File: config.mk
export PLATFORM = asap7
export DESIGN_NAME = multi_phase_tlc_flat
export DESIGN_NICKNAME = d
export VERILOG_FILES = /design/src/rtl/multi_phase_tlc_if.sv /design/src/rtl/multi_phase_tlc.sv /design/src/flat_wrapper.sv
export SDC_FILE = /design/constraint.sdc
export NUM_CORES = 1
export LEC_CHECK = 0
export BUFFER_PORTS_ARGS = -buffer_cell BUFx2_ASAP7_75t_R
export CAP_MARGIN = 20
export CORE_MARGIN = 2
export CORE_UTILIZATION = 45
export CORNER = BC
export DETAILED_ROUTE_END_ITERATION = 8
export PLACE_DENSITY = 0.67
export SLEW_MARGIN = 25
export SYNTH_ARGS = -nofsm -noshare
export SYNTH_HDL_FRONTEND = slang
export SYNTH_SLANG_ARGS = --single-unit
export TNS_END_PERCENT = 50
File: constraint.sdc
# times in ps, capacitances in fF
create_clock -name clk -period 480 [get_ports clk]
set_input_delay 24 -clock clk [delete_from_list [all_inputs] [get_ports clk]]
set_output_delay 24 -clock clk [all_outputs]
set_load 0.5 [all_outputs]
File: src/rtl/multi_phase_tlc_if.sv
// Supervisor-side bundle for the N-phase traffic light controller: sensor and
// preempt requests in, per-phase lights plus status out.
interface multi_phase_tlc_if #(
  parameter int N_DIR = 3
);
  localparam int CH_W = $clog2(N_DIR);

  logic [N_DIR-1:0]   sensor;
  logic               preempt;
  logic [2*N_DIR-1:0] lights;
  logic [CH_W-1:0]    active_ch;
  logic [1:0]         phase;

  modport master (output sensor, preempt, input lights, active_ch, phase);
  modport slave  (input sensor, preempt, output lights, active_ch, phase);
endinterface

File: src/rtl/multi_phase_tlc.sv
// N-phase round-robin traffic light controller: green ends on vacancy timeout,
// max-green under conflict or preempt; fixed yellow, then a minimum all-red.
module multi_phase_tlc #(
  parameter int N_DIR   = 3,
  parameter int VAC_CYC = 4,
  parameter int MAX_CYC = 9,
  parameter int YEL_CYC = 2,
  parameter int RED_CYC = 1
) (
  input logic              clk,
  input logic              reset,
  multi_phase_tlc_if.slave bus
);
  localparam int CH_W  = $clog2(N_DIR);
  localparam int LIM_A = (VAC_CYC > MAX_CYC) ? VAC_CYC : MAX_CYC;
  localparam int LIM_B = (YEL_CYC > RED_CYC) ? YEL_CYC : RED_CYC;
  localparam int CNT_W = $clog2(((LIM_A > LIM_B) ? LIM_A : LIM_B) + 1);

  localparam logic [CNT_W-1:0] VAC_LIM  = CNT_W'(VAC_CYC);
  localparam logic [CNT_W-1:0] MAX_LIM  = CNT_W'(MAX_CYC);
  localparam logic [CNT_W-1:0] YEL_LAST = CNT_W'(YEL_CYC - 1);
  localparam logic [CNT_W-1:0] RED_LIM  = CNT_W'(RED_CYC);
  // The cycle in which red_cnt==RED_CYC-1 is the RED_CYC-th all-red cycle.
  localparam logic [CNT_W-1:0] RED_GO   = CNT_W'(RED_CYC - 1);

  typedef enum logic [1:0] {
    ST_ALLRED = 2'b00,
    ST_GREEN  = 2'b01,
    ST_YELLOW = 2'b10
  } state_t;

  state_t           state;
  logic [CH_W-1:0]  active_ch;
  logic [CNT_W-1:0] red_cnt, vac_cnt, max_cnt, yel_cnt;

  logic             grant_ok;
  logic [CH_W-1:0]  grant_ch;
  logic [CH_W-1:0]  scan_ch;
  logic [N_DIR-1:0] others;
  logic             cur_req, conflict, green_done;

  // Scan furthest offset first so the nearest requester after active_ch wins;
  // offset N_DIR wraps back to active_ch itself, re-granting a lone requester.
  // NOTE: every always_comb output gets a default before any branch, so no latch is inferred.
  always_comb begin
    grant_ok = 1'b0;
    grant_ch = active_ch;
    scan_ch  = active_ch;
    for (int i = N_DIR; i >= 1; i--) begin
      scan_ch = (int'(active_ch) + i >= N_DIR) ? CH_W'(int'(active_ch) + i - N_DIR)
                                               : CH_W'(int'(active_ch) + i);
      if (bus.sensor[scan_ch]) begin
        grant_ok = 1'b1;
        grant_ch = scan_ch;
      end
    end
  end

  always_comb begin
    others            = bus.sensor;
    others[active_ch] = 1'b0;
  end

  assign cur_req    = bus.sensor[active_ch];
  assign conflict   = cur_req && (|others);
  assign green_done = (vac_cnt >= VAC_LIM) || (max_cnt >= MAX_LIM) || bus.preempt;

  // NOTE: all state updates use non-blocking assignments so every test sees pre-edge values.
  always_ff @(posedge clk) begin
    if (reset) begin
      state     <= ST_ALLRED;
      active_ch <= CH_W'(N_DIR - 1);
      red_cnt   <= '0;
      vac_cnt   <= '0;
      max_cnt   <= '0;
      yel_cnt   <= '0;
    end else begin
      case (state)
        ST_ALLRED: begin
          if (red_cnt >= RED_GO && !bus.preempt && grant_ok) begin
            state     <= ST_GREEN;
            active_ch <= grant_ch;
          end else if (red_cnt < RED_LIM) begin
            red_cnt <= red_cnt + 1'b1;
          end
        end
        ST_GREEN: begin
          if (green_done) begin
            state   <= ST_YELLOW;
            vac_cnt <= '0;
            max_cnt <= '0;
            yel_cnt <= '0;
          end else begin
            // Both timers are sticky once started.
            if (!cur_req || vac_cnt != '0) vac_cnt <= vac_cnt + 1'b1;
            if (conflict || max_cnt != '0) max_cnt <= max_cnt + 1'b1;
          end
        end
        ST_YELLOW: begin
          if (yel_cnt == YEL_LAST) begin
            state   <= ST_ALLRED;
            yel_cnt <= '0;
            red_cnt <= '0;
          end else begin
            yel_cnt <= yel_cnt + 1'b1;
          end
        end
        default: begin
          state   <= ST_ALLRED;
          red_cnt <= '0;
          vac_cnt <= '0;
          max_cnt <= '0;
          yel_cnt <= '0;
        end
      endcase
    end
  end

  always_comb begin
    bus.lights = '0;
    bus.phase  = 2'b00;
    case (state)
      ST_GREEN: begin
        bus.lights[2*active_ch +: 2] = 2'b10;
        bus.phase                    = 2'b01;
      end
      ST_YELLOW: begin
        bus.lights[2*active_ch +: 2] = 2'b01;
        bus.phase                    = 2'b10;
      end
      default: ;
    endcase
  end

  assign bus.active_ch = active_ch;
endmodule

File: src/flat_wrapper.sv
// flat-port wrapper written by rule: the top's interface ports become plain ports
module multi_phase_tlc_flat 
#(
  parameter int N_DIR   = 3,
  parameter int VAC_CYC = 4,
  parameter int MAX_CYC = 9,
  parameter int YEL_CYC = 2,
  parameter int RED_CYC = 1
)
  (clk, reset, bus_sensor, bus_preempt, bus_lights, bus_active_ch, bus_phase);
  multi_phase_tlc_if #(.N_DIR(N_DIR)) bus_i ();
  input logic clk;
  input logic reset;
  input wire logic [$bits(bus_i.sensor)-1:0] bus_sensor;
  input wire logic [$bits(bus_i.preempt)-1:0] bus_preempt;
  output wire logic [$bits(bus_i.lights)-1:0] bus_lights;
  output wire logic [$bits(bus_i.active_ch)-1:0] bus_active_ch;
  output wire logic [$bits(bus_i.phase)-1:0] bus_phase;
  assign bus_i.sensor = bus_sensor;
  assign bus_i.preempt = bus_preempt;
  assign bus_lights = bus_i.lights;
  assign bus_active_ch = bus_i.active_ch;
  assign bus_phase = bus_i.phase;
  multi_phase_tlc #(.N_DIR(N_DIR), .VAC_CYC(VAC_CYC), .MAX_CYC(MAX_CYC), .YEL_CYC(YEL_CYC), .RED_CYC(RED_CYC)) u_core (.clk(clk), .reset(reset), .bus(bus_i));
endmodule
* Word level (Yosys, flattened, before mapping) *
Index checks and enable logic that the tools add are counted.

operators by class
  bitwise operators = 6
  reduce and logical (&&, ||, !) cells = 20
  multiplexer cells = 34
  add/subtract/negate cells = 10
  eq/ne operators = 8
  order comparisons = 10
  shift operators = 3

operators with widths
  operator                                                            count
  indexed part select 2 x 34 -> 6 bit (first input constant)          2
  negation 3 -> 34 bit                                                1
  variable shift 2 x 34 -> 6 bit (first input constant)               1
  two-way mux 4 bit                                                   6
  two-way mux 2 bit                                                   9
  one-hot mux 4 bit (2 select lines)                                  2
  adder 4 x 1 -> 4 bit (second input constant)                        3
  AND 6 bit                                                           2
  less-than comparator 2 x 3 -> 1 bit (second input constant)         4
  one-hot mux 4 bit (3 select lines)                                  1
  one-hot mux 6 bit (2 select lines)                                  1
  greater-or-equal comparator 3 x 2 -> 1 bit (second input constant)  3
  binary-select mux 1 bit (select 2 bit)                              4
  two-way mux 1 bit                                                   8
  nonzero test 4 bit                                                  2
  adder 2 x 2 -> 3 bit (second input constant)                        2
  inequality test 2 x 1 -> 1 bit (second input constant)              3
  inequality test 3 x 1 -> 1 bit (second input constant)              2
  one-hot mux 2 bit (3 select lines)                                  1
  AND reduction 2 bit                                                 3
  AND reduction 3 bit                                                 2
  subtractor 2 x 1 -> 2 bit (second input constant)                   3
  == test 4 x 1 -> 1 bit (second input constant)                      1
  greater-or-equal comparator 4 x 3 -> 1 bit (second input constant)  1
  other kinds (17)                                                    24

word-level totals
  register bits after elaboration = 16
  logic and storage cells = 96

* Logic depth before layout (Yosys ltp) *
Gate-level depths: netlist (run 1).

  depth after elaboration = 12
  depth in mapped cells = 6
  depth with buffers taken out = 6

* Worst setup path before layout (run 1) *
No wires, ideal clock.

  kind = reg-to-reg
  start point = reg u_core.max_cnt[0]
  end point = reg u_core.yel_cnt[1]
  data arrival time = 156.1 ps
  cell stages (with the launch flop) = 7
  setup slack = 308.6 ps
  required time = 464.7 ps
  cell sequence = DFFHQNx1 > BUFx6f > AO31x2 > AND5x2 > OR2x2 > AO21x1 > AO32x2

on the way
  word-level cells in the longest chain between the ends = 5

ends and longest elaborated chain
  what                                      RTL line                text
  from (decl)                               multi_phase_tlc.sv:34   logic [CNT_W-1:0] red_cnt, vac_cnt, max_cnt, yel_cnt;
  from (signal assigned)                    multi_phase_tlc.sv:96   if (conflict || max_cnt != '0) max_cnt <= max_cnt + 1'b1;
  greater-or-equal comparator 4 bit         multi_phase_tlc.sv:66   assign green_done = (vac_cnt >= VAC_LIM) || (max_cnt >= MAX_LIM) || bus.preempt;
  logical OR 1 bit (2 in series)            multi_phase_tlc.sv:66
  inequality test 2 x 1 -> 1 bit (no line)  n/a
  AND reduction 2 bit (no line)             n/a
  to (signal assigned)                      multi_phase_tlc.sv:105  yel_cnt <= yel_cnt + 1'b1;
  to (decl)                                 multi_phase_tlc.sv:34

Every way passes these cells.
A chain may end at the register's enable or synchronous reset.

* Worst setup path after layout (run 1) *
  start point = reg u_core.state[0]
  end point = out bus_lights[1]

on the way
  word-level cells in the longest chain between the ends = 2
  elaborated cells on any way between the ends = 3

ends and longest elaborated chain
  what                                                     RTL line                text
  from (decl)                                              multi_phase_tlc.sv:32   state_t state;
  from (signal assigned)                                   multi_phase_tlc.sv:71   state <= ST_ALLRED;
  from (signal assigned)                                   multi_phase_tlc.sv:81   state <= ST_GREEN;
  from (signal assigned)                                   multi_phase_tlc.sv:89   state <= ST_YELLOW;
  == test 2 bit or == test 2 x 1 -> 1 bit (tied branches)  multi_phase_tlc.sv:122  case (state)
  one-hot mux 6 bit (2 select lines) (*)                   multi_phase_tlc.sv:122
  to (decl)                                                flat_wrapper.sv:16      output wire logic [$bits(bus_i.lights)-1:0] bus_lights;

Mark *: on every way between the ends. The rest lies on a longest branch, timed or not.

==> results.json, run 1 <==
{
  "outcome": "finished, final reports clean",
  "p_int_uw": 89.8,
  "synth_fp_nets": 126,
  "drt_iter0_drc": 30,
  "hp-class": "input port to register",
  "final-seq-area_um2": 4.37,
  "dpl.hpwl_um": 215,
  "synth_top_area_cell": "DFFHQNx1",
  "end_kind": "output pin",
  "clock_latency_ps": 33,
  "num_vias": 1121,
  "grt_pass1_wl_um": 481,
  "cts_tree": "done",
  "setup_viol": 0,
  "crit_type": "register to output pin",
  "dieHeight_um": 9.61,
  "synthTopCellsByCount": "INVx1, DFFHQNx1, AND3x1",
  "path_clk_slew_ps": 22,
  "die_area_um2": 92.4,
  "yosysMostFrequentCell": "INVx1",
  "synth.top_cell.area_share": 0.308,
  "cp-start-kind": "register",
  "fmax_mhz": 4680,
  "syn_area_um2": 14.2,
  "p_sw_frac": 0.302,
  "core_um2": 30.0,
  "p_switching_uw": 38.9,
  "fin_skew_ps": 2.49,
  "gp_congestion": 0.520,
  "synth-seq-cells": 15,
  "worst_pin_slew_ps": 73.7,
  "finalNetCount": 142,
  "ctsHoldBuffers": 1,
  "arrival_ps": 190,
  "cts-root-buf": "BUFx2",
  "slew_violations": 0,
  "synth_cell_types": 30,
  "fin_crit_ps": 214,
  "die_w_um": 9.61,
  "first_pass_iters": 4,
  "fin_crit_sh": 0.445,
  "yosysWarningCount": 1,
  "grt_overflow": 0,
  "synth_cells": 120,
  "syn_avg_cell_area_um2": 0.118,
  "htree_num_levels": 1,
  "clkPwrFrac": 0.304,
  "routed_wl_um": 280,
  "cts_buffer_depth": 2,
  "post-cts-setup-buffers": 0,
  "fin_setup_tns_ps": 0,
  "dpl-instance-area_um2": 16.0,
  "design_area_um2": 16.5,
  "postRouteAntennaNets": 0,
  "synth_area_leaders": "DFFHQNx1, AND3x1, AO21x1",
  "antennaDiodeCount": 0,
  "grt_max_degree": 14,
  "ys_async_sr_fraction": 0,
  "critPathRequiredTime_ps": 456,
  "grt_pass1_vias": 1090,
  "relSlewSlack": 0.770,
  "rsz0062_at_grt": "false",
  "ys_seq_area_frac": 0.308,
  "nFillCells": 171,
  "grtUsageTotal": 0.0401,
  "row_count": 20,
  "cts.repair.resized": 0,
  "ir_drop_v": 0.00300,
  "holdWs_ps": 9.95,
  "leakage_uw": 0.00972,
  "initial_core_util": 0.472,
  "clock-sinks": 15,
  "ios": 16,
  "area_growth_pct": 16.4,
  "portBuffers": 15,
  "worstPathMaxFanout": 13,
  "drive_above_1_share": 0.333,
  "numCtsBuffers": 3,
  "drc": 0,
  "drt-vias-per-instance": 6.41,
  "power_frac_comb": 0.254,
  "synthFlopType": "DFFHQNx1",
  "multiInputGateArea_um2": 8.41,
  "wl_per_cell_um": 1.60,
  "powerDensity_mw_per_mm2": 7790,
  "drv_cap": 0,
  "seqPwrFrac": 0.442,
  "hold_violations": 0
}
## final timing paths
path	from	slack (ps)	endpoint	cells past startpoint
setup / recovery	u_core.state[0]$_SDFFE_PP0P_	266	bus_lights[1]	4
hold / removal	reset	10	u_core.yel_cnt[2]$_SDFFE_PP0P_	3
setup reg to reg	u_core.state[0]$_SDFFE_PP0P_	279	u_core.yel_cnt[1]$_SDFFE_PP0P_	5
hold reg to reg	u_core.max_cnt[3]$_SDFFE_PP0P_	44	u_core.max_cnt[3]$_SDFFE_PP0P_	1
## placed cells by master (no fill, tap or decap)
master     n
INVx1     18
AND4x1     3
NAND2x1    6
DFFHQNx1  15
AND5x2     1
AND3x1    12
BUFx12     1
OR5x1      2
INVx2      1
AO22x1     2
BUFx2     19
OR3x1      3
OR2x2      3
AO32x2     1
INVx5      1
OA211x2    6
OAI21x1    2
NOR2x1     2
AOI21x1    7
OR4x1      4
AO32x1     2
AND5x1     1
AO31x2     1
XOR2x2     1
OA21x2     5
AO21x1    10
AO221x1    1
AND2x2     4
MAJx2      1
## through the flow
| step | instances | setup WS [ps] | utilization | total power [µW] |
|---|---|---|---|---|
| finish | 175 | 266 | 0.550 | 129 |
| global route | 175 | 259 | 0.550 | 133 |
| CTS | 175 | 267 | 0.550 | 130 |
| detailed placement | 170 | 275 | 0.533 | 91.4 |
| global placement | 170 | 280 | 0.533 | 91.0 |
| floorplan | 120 | 309 | - | 86.1 |
## routing by layer
metal  wire [µm]  global-route usage  part of all wire  up-vias
M3           136              0.0791              0.49       50
M2           102              0.0800              0.36      600
M7             0                   0                 0        -
M4            34              0.0266              0.12       11
M1             -                   -                 -      460
M6             0                   0                 0        0
M5             7              0.0100             0.025        0
## power by group through the flow
stage | registers, µW | clock network, µW | logic (µW)
6_report | 56.9 | 39.2 | 32.8
3_3_place_gp | 58.6 | 0 | 32.4
4_1_cts | 56.8 | 39.8 | 32.9
3_5_place_dp | 58.7 | 0 | 32.6
2_1_floorplan | 54.6 | 0 | 31.5
5_1_grt | 57.2 | 41.4 | 34.5
## state kept, by name, indices dropped and copies added (netlist names)
signal / cells
u_core.bus.active_ch: 2
u_core.vac_cnt: 3
u_core.yel_cnt: 4
u_core.max_cnt: 4
u_core.state: 2
## logic make-up after synthesis
kind of cell               Yosys count  synth area share
AOI/OAI and AO/OA                   37             0.292
xor gates and xnor gates             1            0.0113
adders and majority gates            1           0.00925
buffers and inverters               25            0.0987
DFF                                 15             0.308
and+or+nand+nor                     41             0.281
## critical path, stage by stage (launching register included)
cell	delay [ps]
DFFHQNx1	67
INVx1	32
AND2x2	23
AND3x1	19
BUFx2	14
## area by class of cell
| cell class | instances | area share |
|---|---|---|
| multi-input combinational | 80 | 0.509 |
| sequential | 15 | 0.265 |
| timing repair buffer | 16 | 0.0706 |
| tap | 40 | 0.0706 |
| inverter | 20 | 0.0574 |
| clock buffer | 4 | 0.0274 |
No activity file was read; power rests on OpenSTA's default activity.
==> run 2, diff against run 1 <==
--- a/config.mk
+++ b/config.mk
@@ -11,7 +11,7 @@
 export CORE_UTILIZATION = 45
 export CORNER = BC
 export DETAILED_ROUTE_END_ITERATION = 8
-export PLACE_DENSITY = 0.67
+export PLACE_DENSITY = 0.69
 export SLEW_MARGIN = 25
 export SYNTH_ARGS = -nofsm -noshare
 export SYNTH_HDL_FRONTEND = slang
==> constraint.sdc (replaced) <==
# times in ps, capacitances in fF
create_clock -name clk -period 180 [get_ports clk]
set_input_delay 9 -clock clk [delete_from_list [all_inputs] [get_ports clk]]
set_output_delay 9 -clock clk [all_outputs]
set_load 0.5 [all_outputs]
==> run 2 against run 1 <==
Effect of this change:
- register-to-register slack got worse by 270 ps
- first-iteration DRC count fell by 57%
- power rose to 2.8 times the previous value
- sequential cell count did not move
- sequential share of layout area fell by 1.6 points
- combinational power rose to 3.4 times the previous value
- count of clock-buffer cells in the layout did not move
- setup slack got worse by 260 ps
- highest routed layer unchanged
==> results.json, run 2 (same netlist as run 1, synthesis figures left out) <==
{
  "outcome": "finished, final reports clean",
  "critPathRequiredTime_ps": 205,
  "fin_crit_ps": 169,
  "p_switching_uw": 108,
  "cts_buffer_depth": 2,
  "die_area_um2": 92.4,
  "row_count": 20,
  "m2_length_um": 106,
  "worstPathBufferInverterCount": 0,
  "fin_crit_sh": 0.938,
  "hold_violations": 0,
  "rsz0062_at_grt": "false",
  "seqPwrFrac": 0.396,
  "crit_chain": "AO31x2 > AND5x2 > OR2x2 > AO21x1 > AO32x2",
  "crit_type": "register to register",
  "initial_core_util": 0.472,
  "end_kind": "register",
  "drt_iter0_drc": 13,
  "slowest_delay_ps": 48,
  "arrival_ps": 193,
  "area_growth_pct": 24.2,
  "drc": 0,
  "core_um2": 30.0,
  "worst_pin_slew_ps": 62.4,
  "htree_num_levels": 1,
  "cts_tree": "done",
  "num_vias": 1169,
  "wl_per_cell_um": 1.52,
  "drt-vias-per-instance": 6.25,
  "ios": 16,
  "layoutNonFillerInstCount": 187,
  "whs_path_depth": 4,
  "first_pass_iters": 2,
  "cp-start-kind": "register",
  "cp.depth": 5,
  "critPathSlowestCell": "DFFHQNx1",
  "clkPwrFrac": 0.293,
  "antennaDiodeCount": 0,
  "grt_max_degree": 14,
  "hp-class": "input port to register",
  "dr_wl_m4_um": 43,
  "layout_commonest_cell": "BUFx2",
  "slew_violations": 0,
  "powerDensity_mw_per_mm2": 20400,
  "routed_wl_um": 285,
  "dpl.hpwl_um": 219,
  "fmax_mhz": 5920,
  "die_w_um": 9.61,
  "cts-root-buf": "BUFx2",
  "clock-sinks": 15,
  "placed_cells": 180,
  "leakage_uw": 0.0111,
  "finalNetCount": 154,
  "layout_common_cells": "BUFx2, INVx1, DFFHQNx1, AND3x1",
  "drv_cap": 0,
  "grt_overflow": 0,
  "worstPathMaxFanout": 9,
  "r2r_cells": 5,
  "power_frac_comb": 0.311,
  "cp_top_family": "simple AND/OR/NAND/NOR gates",
  "ir_drop_v": 0.0110,
  "numCtsBuffers": 3,
  "grtUsageTotal": 0.0404,
  "relSlewSlack": 0.805,
  "path_clk_slew_ps": 24,
  "clock_latency_ps": 34,
  "largestRegisters": "u_core.max_cnt: 4 flops, u_core.yel_cnt: 4 flops, u_core.vac_cnt: 3 flops",
  "m3WireLength_um": 130,
  "p_int_uw": 251,
  "postRouteAntennaNets": 0,
  "portBuffers": 15,
  "drive_above_1_share": 0.388,
  "fin_skew_ps": 3.97,
  "dieHeight_um": 9.61,
  "fin_setup_tns_ps": 0,
  "gp_congestion": 0.551,
  "grt_pass1_vias": 1070,
  "finalPower_uw": 359,
  "p_sw_frac": 0.300,
  "setup_viol": 0,
  "grt_pass1_wl_um": 484
}
-- run 2: area by class of cell --
type	instances	area, µm²
clock buffers	4	0.452
inverters	20	0.948
flip-flops and latches	15	4.37
fillers	172	12.4
multi-input cells	80	8.41
repair buffers	28	2.26
well taps	40	1.17
-- run 2: power groups by stage --
stage          Combinational, µW  Clock, µW  Sequential [µW]
2_1_floorplan               83.9          0              146
3_3_place_gp                 108          0              147
3_5_place_dp                 109          0              147
4_1_cts                      110        106              142
5_1_grt                      117        109              142
6_report                     112        105              142
-- run 2: final timing paths --
path	start	endpoint	slack (ps)
max	u_core.max_cnt[2]$_SDFFE_PP0P_	u_core.yel_cnt[1]$_SDFFE_PP0P_	11
min	bus_sensor[2]	u_core.bus.active_ch[1]$_SDFFE_PP1P_	2
max reg2reg	u_core.max_cnt[2]$_SDFFE_PP0P_	u_core.yel_cnt[1]$_SDFFE_PP0P_	11
min reg2reg	u_core.max_cnt[3]$_SDFFE_PP0P_	u_core.max_cnt[3]$_SDFFE_PP0P_	50
-- run 2: per-stage QoR --
step	instance area [µm²]	setup slack, ps	hold slack (ps)	util
after floorplan	14.2	8.58	3.73	-
after global placement	16.9	12.3	20.6	0.564
after detailed placement	16.9	10.8	20.8	0.564
after CTS	17.5	6.48	1.65	0.583
after global routing	17.6	4.89	3.15	0.586
final	17.6	11.1	1.78	0.586
-- run 2: layer usage --
metal / share of wire / GRT usage
M2: 0.37 / 0.0864
M7: 0 / 0
M4: 0.15 / 0.0338
M3: 0.46 / 0.0723
M6: 0 / 0
M5: 0.014 / 0.00638
-- run 2: tightest hold or removal path: cells and delay by family --
family,cells,cell delay (ps)
compound gates,2,19
buf+inv,1,15
simple gates,1,5
-- run 2: what timing repair did --
item / in CTS / in global routing
setup buffers: 0 / 1
hold buffers: 2 / 0
resized for setup: 0 / 0
endpoints found under the setup margin: 0 / 3
endpoints found under the hold margin: 3 / 0
==> run 3, diff against run 2 <==
--- a/config.mk
+++ b/config.mk
@@ -5,13 +5,13 @@
 export SDC_FILE = /design/constraint.sdc
 export NUM_CORES = 1
 export LEC_CHECK = 0
+export ABC_AREA = 1
 export BUFFER_PORTS_ARGS = -buffer_cell BUFx2_ASAP7_75t_R
-export CAP_MARGIN = 20
 export CORE_MARGIN = 2
-export CORE_UTILIZATION = 45
+export CORE_UTILIZATION = 52
 export CORNER = BC
 export DETAILED_ROUTE_END_ITERATION = 8
-export PLACE_DENSITY = 0.69
+export PLACE_DENSITY = 0.77
 export SLEW_MARGIN = 25
 export SYNTH_ARGS = -nofsm -noshare
 export SYNTH_HDL_FRONTEND = slang
==> run 3 against run 2 <==
Effect of this change:
- fmax down 5.0%
- non-clock buffer count increased by 10
- core utilization up 12 points
- setup slack lost 8.9 ps
- clock power grew 38%
- global-route usage rose by 0.22 points
- clock skew decreased by 0.31 ps
- via count grew 7.5%
- die area up 2.3%
- sequential power rose by 4%
- first-iteration DRC count is 31% lower
- critical path type unchanged
- critical endpoint is now u_core.bus.active_ch[1]$_SDFFE_PP1P_
- largest power group is now combinational logic
- highest routed layer unchanged
==> results.json, run 3 <==
{
  "outcome": "finished, final reports clean",
  "syn_area_um2": 17.0,
  "crit_chain": "INVx4 > NAND2x2 > NOR2x1 > NOR2x1 > NAND2x1 > NOR2x1 > AOI21x1 > AOI21x1 > NAND2x1",
  "ios": 16,
  "crit_type": "register to register",
  "ys_seq_area_frac": 0.257,
  "layout_commonest_cell": "NAND2x1",
  "critPathRequiredTime_ps": 208,
  "fmax_mhz": 5620,
  "synth_fp_nets": 157,
  "busiest_layer": "M2",
  "grt_overflow": 0,
  "powerDensity_mw_per_mm2": 22800,
  "finalNetCount": 196,
  "cts_buffer_depth": 2,
  "final_core_util": 0.710,
  "ir_drop_v": 0.0149,
  "gp_congestion": 0.488,
  "row_count": 20,
  "end_kind": "register",
  "fin_crit_ps": 178,
  "clock_latency_ps": 35,
  "hp-class": "input port to register",
  "cts-root-buf": "BUFx2",
  "grtUsagem4": 0.0146,
  "yosysMostFrequentCell": "NAND2x1",
  "ys_async_sr_fraction": 0,
  "arrival_ps": 206,
  "synthFlopType": "DFFHQNx1",
  "htree_num_levels": 1,
  "wl_per_cell_um": 1.37,
  "grt.m2_usage": 0.0923,
  "crit_path_end": "u_core.bus.active_ch[1]$_SDFFE_PP1P_",
  "crit_path_frequent_cell": "NOR2x1",
  "slowest_delay_ps": 57,
  "path_clk_slew_ps": 25,
  "routed_wl_um": 314,
  "holdWs_ps": 4.12,
  "setup_viol": 0,
  "critPathSlowestCell": "DFFHQNx2",
  "die_w_um": 9.72,
  "worstPathMaxFanout": 5,
  "numCtsBuffers": 3,
  "synthTopCellsByCount": "NAND2x1, INVx1, NOR2x1",
  "r2r_cells": 9,
  "syn_avg_cell_area_um2": 0.113,
  "hold_violations": 0,
  "fin_skew_ps": 3.66,
  "grtUsageTotal": 0.0427,
  "core_um2": 30.6,
  "cp.depth": 9,
  "first_pass_iters": 2,
  "cts_tree": "done",
  "dpl-instance-area_um2": 20.6,
  "worst_pin_slew_ps": 50.3,
  "synth_cells": 151,
  "min_from": "reset",
  "reg2reg_slack_ps": 2,
  "yosysWarningCount": 1,
  "relSlewSlack": 0.843,
  "die_area_um2": 94.5,
  "layout_common_cells": "NAND2x1, INVx1, BUFx3, BUFx2",
  "synth.top_cell.area_share": 0.257,
  "dieHeight_um": 9.72,
  "drt_iter0_drc": 9,
  "area_growth_pct": 27.7,
  "leakage_uw": 0.0145,
  "m3_usage": 0.0833,
  "rsz0062_at_grt": "true",
  "worstPathBufferInverterCount": 1,
  "dpl.hpwl_um": 268,
  "drv_cap": 0,
  "initial_core_util": 0.556,
  "design_area_um2": 21.8,
  "postRouteAntennaNets": 0,
  "cp_top_family": "simple AND/OR/NAND/NOR gates",
  "clock-sinks": 15,
  "num_vias": 1257,
  "cp-start-kind": "register",
  "crit_start": "u_core.bus.active_ch[0]$_SDFFE_PP0P_",
  "nFillCells": 169,
  "grt_pass1_wl_um": 548,
  "synth_top_area_cell": "DFFHQNx1",
  "drc": 0,
  "fin_crit_sh": 0.988,
  "grt_max_degree": 12,
  "synth_area_leaders": "DFFHQNx1, NAND2x1, AOI21x1",
  "synth_cell_types": 25,
  "r2r-start": "u_core.bus.active_ch[0]$_SDFFE_PP0P_",
  "drt-vias-per-instance": 5.49,
  "drive_above_1_share": 0.381,
  "antennaDiodeCount": 0,
  "slew_violations": 0,
  "largestRegisters": "u_core.max_cnt: 4 flops, u_core.yel_cnt: 4 flops, u_core.vac_cnt: 3 flops",
  "portBuffers": 15,
  "grt_pass1_vias": 1253,
  "r2r_end": "u_core.bus.active_ch[1]$_SDFFE_PP1P_",
  "synth-seq-cells": 15
}
[run 3: cell count changes in the layout (fill, tap and decap cells not counted), moves of 6 or more]
| cell | delta |
|---|---|
| NAND2x1 | +19 |
| NOR2x1 | +13 |
| BUFx3 | +10 |
| AND2x2 | +9 |
| AND3x1 | -9 |
| OAI21x1 | +9 |
| AO21x1 | -8 |
| AOI21x1 | +8 |
| OA211x2 | -6 |
[run 3: worst register-to-register path: stages, from the launching register on]
cell	delay [ps]
DFFHQNx2	57
INVx4	13
NAND2x2	12
NOR2x1	11
NOR2x1	12
NAND2x1	15
NOR2x1	11
AOI21x1	20
AOI21x1	13
NAND2x1	9
[run 3: stage by stage]
step / power [µW] / worst slack, ps / setup TNS, ps / instances
floorplan: 296 / -4.60 / -17.1 / 151
global placement: 346 / -0.118 / -0.118 / 221
detailed placement: 349 / -3.64 / -14.7 / 221
CTS: 491 / 0.407 / 0 / 226
global route: 511 / -3.91 / -9.27 / 229
finish: 496 / 2.21 / 0 / 229
[run 3: kinds of logic after synthesis]
kind of cell	Yosys count	synth area share
AO/OA/AOI/OAI	32	0.221
XOR/XNOR	2	0.0188
buffers and inverters	31	0.104
flip-flops	15	0.257
AND/OR/NAND/NOR	71	0.399
[run 3: area by class of cell]
class                           instances  area (µm²)  share of cell area
Multi-Input combinational cell        105        11.0               0.505
Sequential cell                        15        4.40               0.202
Timing Repair Buffer                   38        3.21               0.147
Inverter                               27        1.33              0.0610
Tap cell                               40        1.17              0.0536
Clock buffer                            4       0.656              0.0302
[run 3: how the worst min path moves through the flow]
stage / to / slack, ps / cells after the start
finish: u_core.vac_cnt[1]$_SDFFE_PP0P_ / 4 / 3
global route: u_core.vac_cnt[1]$_SDFFE_PP0P_ / 4 / 3
CTS: u_core.vac_cnt[1]$_SDFFE_PP0P_ / 5 / 3
detailed placement: u_core.bus.active_ch[0]$_SDFFE_PP0P_ / 33 / 2
global placement: u_core.bus.active_ch[0]$_SDFFE_PP0P_ / 32 / 2
floorplan: u_core.state[0]$_SDFFE_PP0P_ / 23 / 2
[run 3: metal layers]
| metal | share of wire | routed length (µm) | up-vias |
|---|---|---|---|
| M7 | 0 | 0 | - |
| M6 | 0 | 0 | 0 |
| M5 | 0.035 | 11 | 0 |
| M4 | 0.048 | 15 | 11 |
| M3 | 0.50 | 156 | 40 |
| M2 | 0.41 | 130 | 659 |
| M1 | - | - | 547 |
[run 3: what timing repair did]
| item | 4_1_cts | 5_1_grt |
|---|---|---|
| cloned | 0 | 0 |
| hold buffers | 1 | 0 |
| resized for setup | 1 | 2 |
| endpoints found under the hold margin | 8 | 0 |
| endpoints found under the setup margin | 4 | 7 |
| setup buffers | 0 | 3 |
| pin swaps | 0 | 2 |
[run 3: power breakdown]
group	internal, µW	leakage, µW	switching, µW
combinational	89.7	0.0114	114
clock	96.1	0.000587	48.7
sequential	139	0.00251	9.29
total	325	0.0145	172
